[src/rtl/digital_gates_pkg.sv]
// rtl/digital_gates_pkg.sv - shared constants for the digital gates block
// Purpose: counter width default, {a,b} combo indices and the field order of
//          the 8-bit gate vector passed from digital_gates_core to the top.
// Ports:   none (package).
package digital_gates_pkg;

  localparam int CNT_W_DEFAULT = 8;

  // Index of each {a,b} pair inside combo_seen.
  localparam logic [1:0] C00 = 2'd0;
  localparam logic [1:0] C01 = 2'd1;
  localparam logic [1:0] C10 = 2'd2;
  localparam logic [1:0] C11 = 2'd3;

  // Gate vector field order (bit index of each gate).
  localparam int GATE_W = 8;
  localparam int G_AND  = 0;
  localparam int G_OR   = 1;
  localparam int G_NOTA = 2;
  localparam int G_NOTB = 3;
  localparam int G_NAND = 4;
  localparam int G_NOR  = 5;
  localparam int G_XOR  = 6;
  localparam int G_XNOR = 7;

  // Gate vector for a=b=0, used as the registered-output reset value.
  localparam logic [GATE_W-1:0] GATES_RESET =
    GATE_W'((1 << G_NOTA) | (1 << G_NOTB) | (1 << G_NAND) |
            (1 << G_NOR)  | (1 << G_XNOR));

endpackage

[src/rtl/digital_gates_core.sv]
// rtl/digital_gates_core.sv - combinational two-input gate bank
// Purpose: computes all eight Boolean functions of a and b.
// Ports:   a, b  - gate operands
//          gates - 8-bit gate vector, field order from digital_gates_pkg
module digital_gates_core
  import digital_gates_pkg::*;
(
  input  logic              a,
  input  logic              b,
  output logic [GATE_W-1:0] gates
);

  always_comb begin
    gates         = '0;
    gates[G_AND]  = a & b;
    gates[G_OR]   = a | b;
    gates[G_NOTA] = ~a;
    gates[G_NOTB] = ~b;
    gates[G_NAND] = ~(a & b);
    gates[G_NOR]  = ~(a | b);
    gates[G_XOR]  = a ^ b;
    gates[G_XNOR] = ~(a ^ b);
  end

endmodule

[src/rtl/tt_um_digital_gates.sv]
// rtl/tt_um_digital_gates.sv - gate bank with input-combination tracking
// Purpose: exposes the eight gate outputs of digital_gates_core and tracks
//          which {a,b} pairs have been sampled plus a saturating count of
//          sampled input changes. Defining DIGITAL_GATES_REG_OUT_EN registers
//          the gate outputs (1-cycle latency, reset to the a=b=0 values).
// Ports:   clk, rst_n (async active-low), a, b
//          and_out, or_out, not_out_a, not_out_b, nand_out, nor_out,
//          xor_out, xnor_out - gate results
//          combo_seen - sticky per-{a,b} flags, all_seen - all four seen
//          change_cnt - saturating count of sampled {a,b} changes
module tt_um_digital_gates
  import digital_gates_pkg::*;
#(
  parameter int CNT_W = CNT_W_DEFAULT
) (
  input  logic             clk,
  input  logic             rst_n,
  input  logic             a,
  input  logic             b,
  output logic             and_out,
  output logic             or_out,
  output logic             not_out_a,
  output logic             not_out_b,
  output logic             nand_out,
  output logic             nor_out,
  output logic             xor_out,
  output logic             xnor_out,
  output logic [3:0]       combo_seen,
  output logic             all_seen,
  output logic [CNT_W-1:0] change_cnt
);

  logic [GATE_W-1:0] gates_comb;
  logic [GATE_W-1:0] gates;
  logic [1:0]        sample;
  logic [1:0]        prev_sample;
  logic              first_valid;

  digital_gates_core u_core (
    .a     (a),
    .b     (b),
    .gates (gates_comb)
  );

`ifdef DIGITAL_GATES_REG_OUT_EN
  logic [GATE_W-1:0] gates_q;

  always_ff @(posedge clk or negedge rst_n) begin
    if (!rst_n) begin
      gates_q <= GATES_RESET;
    end else begin
      gates_q <= gates_comb;
    end
  end

  assign gates = gates_q;
`else
  assign gates = gates_comb;
`endif

  assign and_out   = gates[G_AND];
  assign or_out    = gates[G_OR];
  assign not_out_a = gates[G_NOTA];
  assign not_out_b = gates[G_NOTB];
  assign nand_out  = gates[G_NAND];
  assign nor_out   = gates[G_NOR];
  assign xor_out   = gates[G_XOR];
  assign xnor_out  = gates[G_XNOR];

  assign sample = {a, b};

  // prev_sample only means something once first_valid is set, so the first
  // edge after reset records a sample without counting it as a change.
  always_ff @(posedge clk or negedge rst_n) begin
    if (!rst_n) begin
      combo_seen  <= 4'b0000;
      change_cnt  <= '0;
      prev_sample <= 2'b00;
      first_valid <= 1'b0;
    end else begin
      combo_seen[sample] <= 1'b1;
      prev_sample        <= sample;
      first_valid        <= 1'b1;
      if (first_valid && (sample != prev_sample) && (change_cnt != {CNT_W{1'b1}})) begin
        change_cnt <= change_cnt + CNT_W'(1);
      end
    end
  end

  assign all_seen = combo_seen[C00] & combo_seen[C01] &
                    combo_seen[C10] & combo_seen[C11];

endmodule

[config.mk]
export PLATFORM = asap7
export DESIGN_NAME = tt_um_digital_gates
export DESIGN_NICKNAME = d
export VERILOG_FILES = /design/src/rtl/digital_gates_pkg.sv /design/src/rtl/digital_gates_core.sv /design/src/rtl/tt_um_digital_gates.sv
export SDC_FILE = /design/constraint.sdc
export NUM_CORES = 1
export LEC_CHECK = 0
export BUFFER_PORTS_ARGS = -buffer_cell BUFx4_ASAP7_75t_R
export CAP_MARGIN = 20
export CELL_PAD_IN_SITES_DETAIL_PLACEMENT = 1
export CELL_PAD_IN_SITES_GLOBAL_PLACEMENT = 1
export CORE_UTILIZATION = 37
export CORNER = WC
export CTS_BUF_LIST = BUFx8_ASAP7_75t_R
export CTS_CLUSTER_SIZE = 40
export DETAILED_ROUTE_END_ITERATION = 7
export PLACE_DENSITY_LB_ADDON = 0.12
export SLEW_MARGIN = 40
export SYNTH_ARGS = -nofsm -noshare
export SYNTH_HDL_FRONTEND = slang
export SYNTH_SLANG_ARGS = --single-unit
[constraint.sdc]
# times in ps, capacitances in fF
create_clock -name clk -period 320 [get_ports clk]
set_input_delay 16 -clock clk [delete_from_list [all_inputs] [get_ports clk]]
set_output_delay 16 -clock clk [all_outputs]
set_load 1 [all_outputs]
==> flow_metrics.tcl, run 1 <==
set metrics [dict create \
    worst_ep_arrival_time_ps 365 \
    die_w_um 7.38 \
    hold_path.class "input pin to flip-flop" \
    cts_sinks 15 \
    hold_end "prev_sample[1]" \
    route.detailed.drc 0 \
    synth_cell_types 20 \
    holdPathStages 2 \
    worst_pin_slew_ps 104 \
    cp-start-kind "flip-flop" \
    avgRoutedWirePerCell_um 1.35 \
    place_congestion 0.476 \
    initial_core_util 0.391 \
    dieArea_um2 54.5 \
    post-route-min-period_ps 310 \
    wl_m4_um 18 \
    max_freq_ghz 3.22 \
    antenna_cells 0 \
    p_leak_nw 178 \
    grt_pass1_wl_um 400 \
    fin_nets 139 \
    finalSetupViolCount 0 \
    cts_root_buffer "BUFx8" \
    drv_slew 0 \
    dp_hpwl_um 182 \
    grt_pass1_vias 860 \
    rows 19 \
    drt_pre_antenna_iters 3 \
    drv_cap 0 \
    clk_latency_ps 61 \
    path_max_fanout 5 \
    grt.total_usage 0.0589 \
    core_um2 27.4 \
    dr_wl_m3_um 118 \
    die_h_um 7.38 \
    status "complete, no violations" \
    vias 845 \
    reg2reg_from "change_cnt[0]" \
    synthToLayoutAreaGrowth_pct 55.5 \
    synth_compound_area_frac 0.107 \
    r2r_cells 5 \
    clk_path_buf_depth 2 \
    yosys_warnings 1 \
    worstHoldStart "a" \
    drt_iter0_markers 26 \
    timing.final.crit_share 0.970 \
    synth_area_um2 10.7 \
    synth_comb_area_leader "simple AND/OR/NAND/NOR gates" \
    critPathKind "flip-flop to flip-flop" \
    ys_ff_latch 15 \
    power_density_nw_per_um2 10300 \
    relSlewSlack 0.674 \
    tritoncts "done" \
    synth.area.top_cells "DFFASRHQNx1 53%, INVx1 8.6%, XNOR2x1 6.5%" \
    fin_ws_ps 9.72 \
    wirelength_um 233 \
    grt_max_degree 16 \
    syn_inst 75 \
    viasPerCell 4.91 \
    ios 25 \
    ctsHtreeMaxLevel 1 \
    cts_made_buffers 3 \
    grt_overflow 0 \
    layout-drive-gt1-share 0.388 \
    synth_top_area_frac 0.531 \
    vdd_drop_max_v 0.00389 \
    synth_area_leader_cell "DFFASRHQNx1" \
    yosys.area_share.simple 0.185 \
    synth_fa_ha_area_frac 0 \
    crit_path_end_kind "flip-flop" \
    synthXorXnorAreaFrac 0.0803 \
    worstReg2RegEnd "change_cnt[6]" \
    port_buffers 24 \
    finalHoldViolations 0 \
    fin_worst_skew_ps 2.19 \
    syn-mean-instance-area_um2 0.143 \
    ys_seq_area_frac 0.531 \
    path_clk_slew_ps 20 \
    r2r_setup_slack_ps 10 \
    worstPathRequired_ps 375 \
    cts.repair.resized 0 \
    tns_ps 0 \
    pre_cts_ws_ps 8.68 \
    drt-m2-wl_um 82 \
    ant_nets 0 \
]
## worst max-delay path by stage
| stage | from | end | slack, ps | depth (start not counted) |
|---|---|---|---|---|
| after floorplan | change_cnt[3] | change_cnt[1] | -3 | 4 |
| after global placement | change_cnt[1] | change_cnt[6] | 11 | 5 |
| after detailed placement | change_cnt[1] | change_cnt[6] | 9 | 5 |
| after CTS | change_cnt[1] | change_cnt[6] | 5 | 5 |
| after global routing | change_cnt[0] | change_cnt[7] | -0.3 | 5 |
| final | change_cnt[0] | change_cnt[6] | 10 | 5 |
## cells in the final DEF, fill, tap and decap left out, drive strengths merged
cell type,instances
INV,22
NOR2,3
AO21,3
DFFASRHQN,15
OR3,5
XNOR2,4
AND2,2
BUF,44
OA21,3
OR2,1
OAI21,2
AND3,1
OR4,2
AOI21,3
AND4,1
XOR2,1
AND5,1
NAND2,3
TIEHI,16
OR5,2
## layout make-up
| type | instances | area [um2] |
|---|---|---|
| clock buffer | 3 | 0.525 |
| clock inverter | 1 | 0.0437 |
| fill | 223 | 10.8 |
| inverter | 21 | 0.919 |
| multi-input combinational | 37 | 3.99 |
| sequential | 15 | 5.69 |
| tap | 38 | 1.11 |
| tie | 16 | 0.700 |
| timing repair buffer | 41 | 3.69 |
## registers in the layout, summed over array words and instances, names as in the netlist
signal	flops
change_cnt	8
combo_seen	4
first_valid	1
prev_sample	2
## stage by stage
stage	utilization	hold slack [ps]	power (mW)	instances	instance area (um2)
finish	0.608	2.79	0.171	172	16.7
global route	0.608	2.01	0.178	172	16.7
CTS	0.597	2.41	0.166	168	16.4
detailed placement	0.566	29.8	0.125	160	15.5
global placement	0.566	29.1	0.125	160	15.5
floorplan	-	-12.2	0.0950	90	11.4
## cell usage after synthesis
cell         instances
NAND2x1              3
OR5x1                2
OR2x2                1
XOR2x2               1
TIEHIx1              1
XNOR2x1              4
OR4x1                2
BUFx2                1
DFFASRHQNx1         15
AND2x2               2
INVx1               21
AND4x1               1
OA21x2               3
OR3x1                5
AND3x2               1
NOR2x1               3
AO21x1               3
AND5x1               1
OAI21x1              2
AOI21x1              3
## report_power, final
group | leakage [nW] | switching [mW] | internal (mW)
logic | 125 | 0.0349 | 0.0412
registers | 42.5 | 0.00393 | 0.0510
clock network | 10.3 | 0.0145 | 0.0253
## layer usage
| metal | vias to the layer above | share of wire | GRT usage |
|---|---|---|---|
| M1 | 328 | - | - |
| M2 | 455 | 0.35 | 0.124 |
| M3 | 44 | 0.51 | 0.120 |
| M4 | 18 | 0.077 | 0.0215 |
| M5 | 0 | 0.056 | 0.0220 |
| M6 | 0 | 0 | 0 |
| M7 | - | 0 | 0 |
## worst max-delay path, cell delays in order (launching register included)
cell	delay (ps)
DFFASRHQNx1	94
OR3x1	68
BUFx2	44
NOR2x1	27
AND4x1	53
AOI21x1	17
## timing repair
| action | in CTS | in global routing |
|---|---|---|
| hold buffers | 4 | 0 |
| endpoints found under the hold margin | 17 | 0 |
| setup endpoints to repair | 0 | 2 |
| setup buffers | 0 | 4 |
## cells by family (layout without fill, tap and decap cells)
| family | after synthesis | in the layout |
|---|---|---|
| compound gates | 11 | 11 |
| other cells | 1 | 16 |
| xor+xnor | 5 | 5 |
| flops | 15 | 15 |
| buf+inv | 22 | 66 |
| simple gates | 21 | 21 |
No activity file was read; power rests on OpenSTA's default activity.
==> inputs of run 2 (changes only) <==
--- a/config.mk
+++ b/config.mk
@@ -9,13 +9,13 @@
 export CAP_MARGIN = 20
 export CELL_PAD_IN_SITES_DETAIL_PLACEMENT = 1
 export CELL_PAD_IN_SITES_GLOBAL_PLACEMENT = 1
-export CORE_UTILIZATION = 37
+export CORE_UTILIZATION = 40
 export CORNER = WC
 export CTS_BUF_LIST = BUFx8_ASAP7_75t_R
 export CTS_CLUSTER_SIZE = 40
 export DETAILED_ROUTE_END_ITERATION = 7
 export PLACE_DENSITY_LB_ADDON = 0.12
-export SLEW_MARGIN = 40
+export SLEW_MARGIN = 0
 export SYNTH_ARGS = -nofsm -noshare
 export SYNTH_HDL_FRONTEND = slang
 export SYNTH_SLANG_ARGS = --single-unit
==> constraint.sdc (replaced) <==
# times in ps, capacitances in fF
create_clock -name clk -period 390 [get_ports clk]
set_input_delay 19.5 -clock clk [delete_from_list [all_inputs] [get_ports clk]]
set_output_delay 19.5 -clock clk [all_outputs]
set_load 1 [all_outputs]
==> run 2 against run 1 <==
Compared with the run above: combinational power is 36% lower; via count is 3.4% lower; final area is 4.3% lower; clock power is 18% lower; clock skew is 0.15 ps lower; critical path type unchanged; largest cell class unchanged; highest routed layer unchanged.
==> flow_metrics.tcl, run 2 (synthesis results as in run 1) <==
set metrics [dict create \
    status "complete, no violations" \
    largestRegisters "change_cnt: 8 flops, combo_seen: 4 flops, prev_sample: 2 flops" \
    top_register "change_cnt" \
    path_clk_slew_ps 19 \
    dp_cells 153 \
    final_common_cell "BUFx4" \
    layout-drive-gt1-share 0.344 \
    die_h_um 7.18 \
    grt_overflow 0 \
    drt_iter0_markers 27 \
    largest_reg_flops 8 \
    drt_pre_antenna_iters 2 \
    vias 816 \
    route.detailed.drc 0 \
    rsz0062_at_grt "false" \
    hold_path.class "input pin to flip-flop" \
    tns_ps 0 \
    dpl_cell_area_um2 15.1 \
    clk_latency_ps 62 \
    worst_pin_slew_ps 99.0 \
    cts_root_buffer "BUFx8" \
    fin_ws_ps 59.3 \
    tritoncts "done" \
    avgRoutedWirePerCell_um 1.42 \
    critPathTopFamily "simple AND/OR/NAND/NOR gates" \
    power_density_nw_per_um2 8120 \
    total_power_uw 129 \
    ctsHtreeMaxLevel 1 \
    fin_nets 130 \
    cp-start-kind "flip-flop" \
    grt_max_degree 16 \
    finalSetupViolCount 0 \
    path_buf_inv 1 \
    path_max_fanout 6 \
    core_um2 24.9 \
    layout.cells.non_filler 161 \
    antenna_cells 0 \
    pre_cts_ws_ps 59.2 \
    crit_slowest_cell "DFFASRHQNx1" \
    crit_path_end_kind "flip-flop" \
    clk_path_buf_depth 2 \
    worst_ep_arrival_time_ps 363 \
    port_buffers 24 \
    ant_nets 0 \
    p_leak_nw 168 \
    holdWs_ps 5.56 \
    cts.repair.resized 0 \
    viasPerCell 5.07 \
    die_w_um 7.18 \
    stdcell_area_um2 16.0 \
    dieArea_um2 51.5 \
    finalHoldViolations 0 \
    initial_core_util 0.430 \
    cts_made_buffers 3 \
    worstPathRequired_ps 422 \
    relSlewSlack 0.691 \
    max_freq_ghz 3.02 \
    finish.utilization 0.640 \
    fin_worst_skew_ps 2.04 \
    drv_slew 0 \
    post-route-min-period_ps 331 \
    drv_cap 0 \
    grt.total_usage 0.0607 \
    place_congestion 0.534 \
    ios 25 \
    grt_pass1_wl_um 368 \
    dp_hpwl_um 182 \
    vdd_drop_max_v 0.00390 \
    critPathKind "flip-flop to flip-flop" \
    cts_sinks 15 \
    grt_pass1_vias 834 \
    synthToLayoutAreaGrowth_pct 48.8 \
    cpPeakStageDelay_ps 105 \
    wirelength_um 228 \
    layout_common_cells "24 x BUFx4, 22 x INVx1, 16 x TIEHIx1, 15 x DFFASRHQNx1, 8 x BUFx2" \
    rows 18 \
    cp_cell_sequence "OR3x1 -> INVx1 -> AND3x2 -> XNOR2x1" \
    timing.final.crit_share 0.848 \
]
## run 2: cell count changes in the layout (fill, tap and decap cells not counted)
| cell | delta |
|---|---|
| BUFx2 | -9 |
## run 2: timing repair
item                      4_1_cts  5_1_grt
setup buffers                   0        0
hold buffers                    4        0
hold endpoints to repair       17        0
## run 2: cell type report
cell class / instances / area, um2
tie cells: 16 / 0.700
well taps: 36 / 1.05
inverters: 21 / 0.919
multi-input cells: 37 / 3.99
flip-flops and latches: 15 / 5.69
clock inverters: 1 / 0.0437
repair buffers: 32 / 3.03
fillers: 210 / 8.98
clock buffers: 3 / 0.525
## run 2: per-layer routing
layer | global-route usage | share of wire | routed length (um) | vias up
M7 | 0 | 0 | 0 | -
M4 | 0.0289 | 0.092 | 21 | 22
M2 | 0.124 | 0.36 | 82 | 429
M5 | 0.0414 | 0.070 | 16 | 0
M3 | 0.108 | 0.47 | 107 | 52
M6 | 0 | 0 | 0 | 0
M1 | - | - | - | 313
## run 2: report_power, final
part           internal, mW  switching [mW]  total [mW]  leakage [nW]
clock                0.0208          0.0119      0.0327          10.3
combinational        0.0257          0.0234      0.0492           115
sequential           0.0419         0.00567      0.0476          42.5
total                0.0883          0.0410       0.129           168
## run 2: final timing paths
| kind | cells after the start | slack [ps] | endpoint | from |
|---|---|---|---|---|
| setup / recovery | 4 | 59 | change_cnt[3] | change_cnt[2] |
| hold reg to reg | 1 | 91 | combo_seen[0] | combo_seen[0] |
| setup reg to reg | 4 | 59 | change_cnt[3] | change_cnt[2] |
| max in group asynchronous | 3 | 343 | prev_sample[0] | rst_n |
| hold / removal | 2 | 6 | prev_sample[1] | a |
| min in group asynchronous | 3 | 19 | change_cnt[3] | rst_n |
==> inputs of run 3 (changes only) <==
==> constraint.sdc (replaced) <==
# times in ps, capacitances in fF
create_clock -name clk -period 330 [get_ports clk]
set_input_delay 16.5 -clock clk [delete_from_list [all_inputs] [get_ports clk]]
set_output_delay 16.5 -clock clk [all_outputs]
set_load 1 [all_outputs]
==> run 3 against run 2 <==
Compared with the run above: first-iteration DRC count fell by 70%; count of clock-buffer cells in the layout unchanged; clock power rose by 17%; sequential share of layout area shrank 0.64 points; fmax increased by 3.8%; combinational power increased by 35%; critical path type unchanged.
==> flow_metrics.tcl, run 3 (synthesis results as in run 1) <==
set metrics [dict create \
    fin_ws_ps 11.4 \
    multi_input_area_um2 3.99 \
    regArea_um2 5.69 \
    dr_wl_m3_um 120 \
    ctsHtreeMaxLevel 1 \
    worst_ep_arrival_time_ps 351 \
    drt_pre_antenna_iters 2 \
    timing.final.crit_share 0.966 \
    route.detailed.drc 0 \
    swShare 0.314 \
    p_comb_frac 0.420 \
    layout-drive-gt1-share 0.364 \
    largest_reg_flops 8 \
    postCtsHoldBufs 4 \
    drt-m2-wl_um 80 \
    finalSetupViolCount 0 \
    synthToLayoutAreaGrowth_pct 51.6 \
    rsz0062_at_grt "false" \
    ios 25 \
    switchingPower_uw 49.7 \
    path_max_fanout 6 \
    rows 18 \
    crit_path_end_kind "flip-flop" \
    layout_common_cells "24 x BUFx4, 22 x INVx1, 16 x TIEHIx1, 15 x DFFASRHQNx1, 12 x BUFx2" \
    clk_latency_ps 61 \
    die_w_um 7.18 \
    post-route-min-period_ps 319 \
    drv_slew 0 \
    fin_nets 134 \
    grt_pass1_vias 850 \
    avgRoutedWirePerCell_um 1.41 \
    power_density_nw_per_um2 9760 \
    grt_max_degree 16 \
    grt_overflow 0 \
    top_register "change_cnt" \
    fillers 206 \
    status "complete, no violations" \
    initial_core_util 0.430 \
    drt_iter0_markers 8 \
    worst_pin_slew_ps 103 \
    vias 816 \
    antenna_cells 0 \
    pre_cts_ws_ps 11.0 \
    fin_worst_skew_ps 1.94 \
    dp_hpwl_um 199 \
    seqPwrFrac 0.339 \
    finalHoldViolations 0 \
    dieArea_um2 51.5 \
    clk_path_buf_depth 2 \
    wl_m4_um 19 \
    power.share.clock 0.241 \
    grt.total_usage 0.0627 \
    grt_pass1_wl_um 380 \
    tns_ps 0 \
    p_int_uw 109 \
    wirelength_um 233 \
    final_common_cell "BUFx4" \
    worstPathRequired_ps 362 \
    core_um2 24.9 \
    drv_cap 0 \
    cp-start-kind "flip-flop" \
    path_clk_slew_ps 19 \
    cts.repair.resized 0 \
    port_buffers 24 \
    largestRegisters "change_cnt: 8 flops, combo_seen: 4 flops, prev_sample: 2 flops" \
    cts_made_buffers 3 \
    ant_nets 0 \
    die_h_um 7.18 \
    tritoncts "done" \
    place_congestion 0.534 \
    cts_setup_buffers 0 \
    cts_root_buffer "BUFx8" \
    max_freq_ghz 3.14 \
    cts_sinks 15 \
    relSlewSlack 0.679 \
    critPathKind "flip-flop to flip-flop" \
    vdd_drop_max_v 0.00493 \
    p_leak_nw 173 \
    hold_path.class "input pin to flip-flop" \
    viasPerCell 4.95 \
]
run 3: power by group through the flow:
stage                     registers, mW  clock network, mW  logic (mW)
after detailed placement         0.0544                  0      0.0663
after floorplan                  0.0582                  0      0.0340
after global placement           0.0544                  0      0.0651
final                            0.0537             0.0383      0.0666
after global routing             0.0544             0.0408      0.0698
after CTS                        0.0539             0.0387      0.0671
run 3: worst max-delay path, stage by stage, from the launching register on:
cell         delay, ps
DFFASRHQNx1         93
OR3x1               78
INVx1               30
AND3x2              54
XNOR2x1             34
run 3: path summary, 6_finish.rpt:
check                            endpoint  cells past startpoint     startpoint  slack [ps]
max                         change_cnt[3]                      4  change_cnt[0]          11
min                        prev_sample[0]                      2              b           3
max reg2reg                 change_cnt[3]                      4  change_cnt[0]          11
min reg2reg                 combo_seen[0]                      1  combo_seen[0]          90
max in group asynchronous   change_cnt[6]                      3          rst_n         285
min in group asynchronous   combo_seen[0]                      3          rst_n          17
run 3: per-layer routing:
layer	track usage	share of wire
M7	0	0
M6	0	0
M5	0.0313	0.056
M4	0.0397	0.082
M3	0.130	0.52
M2	0.108	0.34
run 3: layout make-up:
| type | instances | share of cell area |
|---|---|---|
| clock buffers | 3 | 0.0323 |
| clock inverters | 1 | 0.00269 |
| inverters | 21 | 0.0566 |
| multi-input cells | 37 | 0.246 |
| flip-flops and latches | 15 | 0.350 |
| well taps | 36 | 0.0646 |
| tie cells | 16 | 0.0431 |
| repair buffers | 36 | 0.205 |
run 3: per-stage QoR:
step / cells / total power [mW] / util / cell area, um2 / hold WS (ps)
finish: 165 / 0.159 / 0.651 / 16.2 / 3.49
global route: 165 / 0.165 / 0.651 / 16.2 / 3.27
CTS: 165 / 0.160 / 0.651 / 16.2 / 2.80
detailed placement: 157 / 0.121 / 0.617 / 15.4 / 28.7
global placement: 157 / 0.119 / 0.617 / 15.4 / 28.6
floorplan: 90 / 0.0922 / - / 11.4 / -11.7
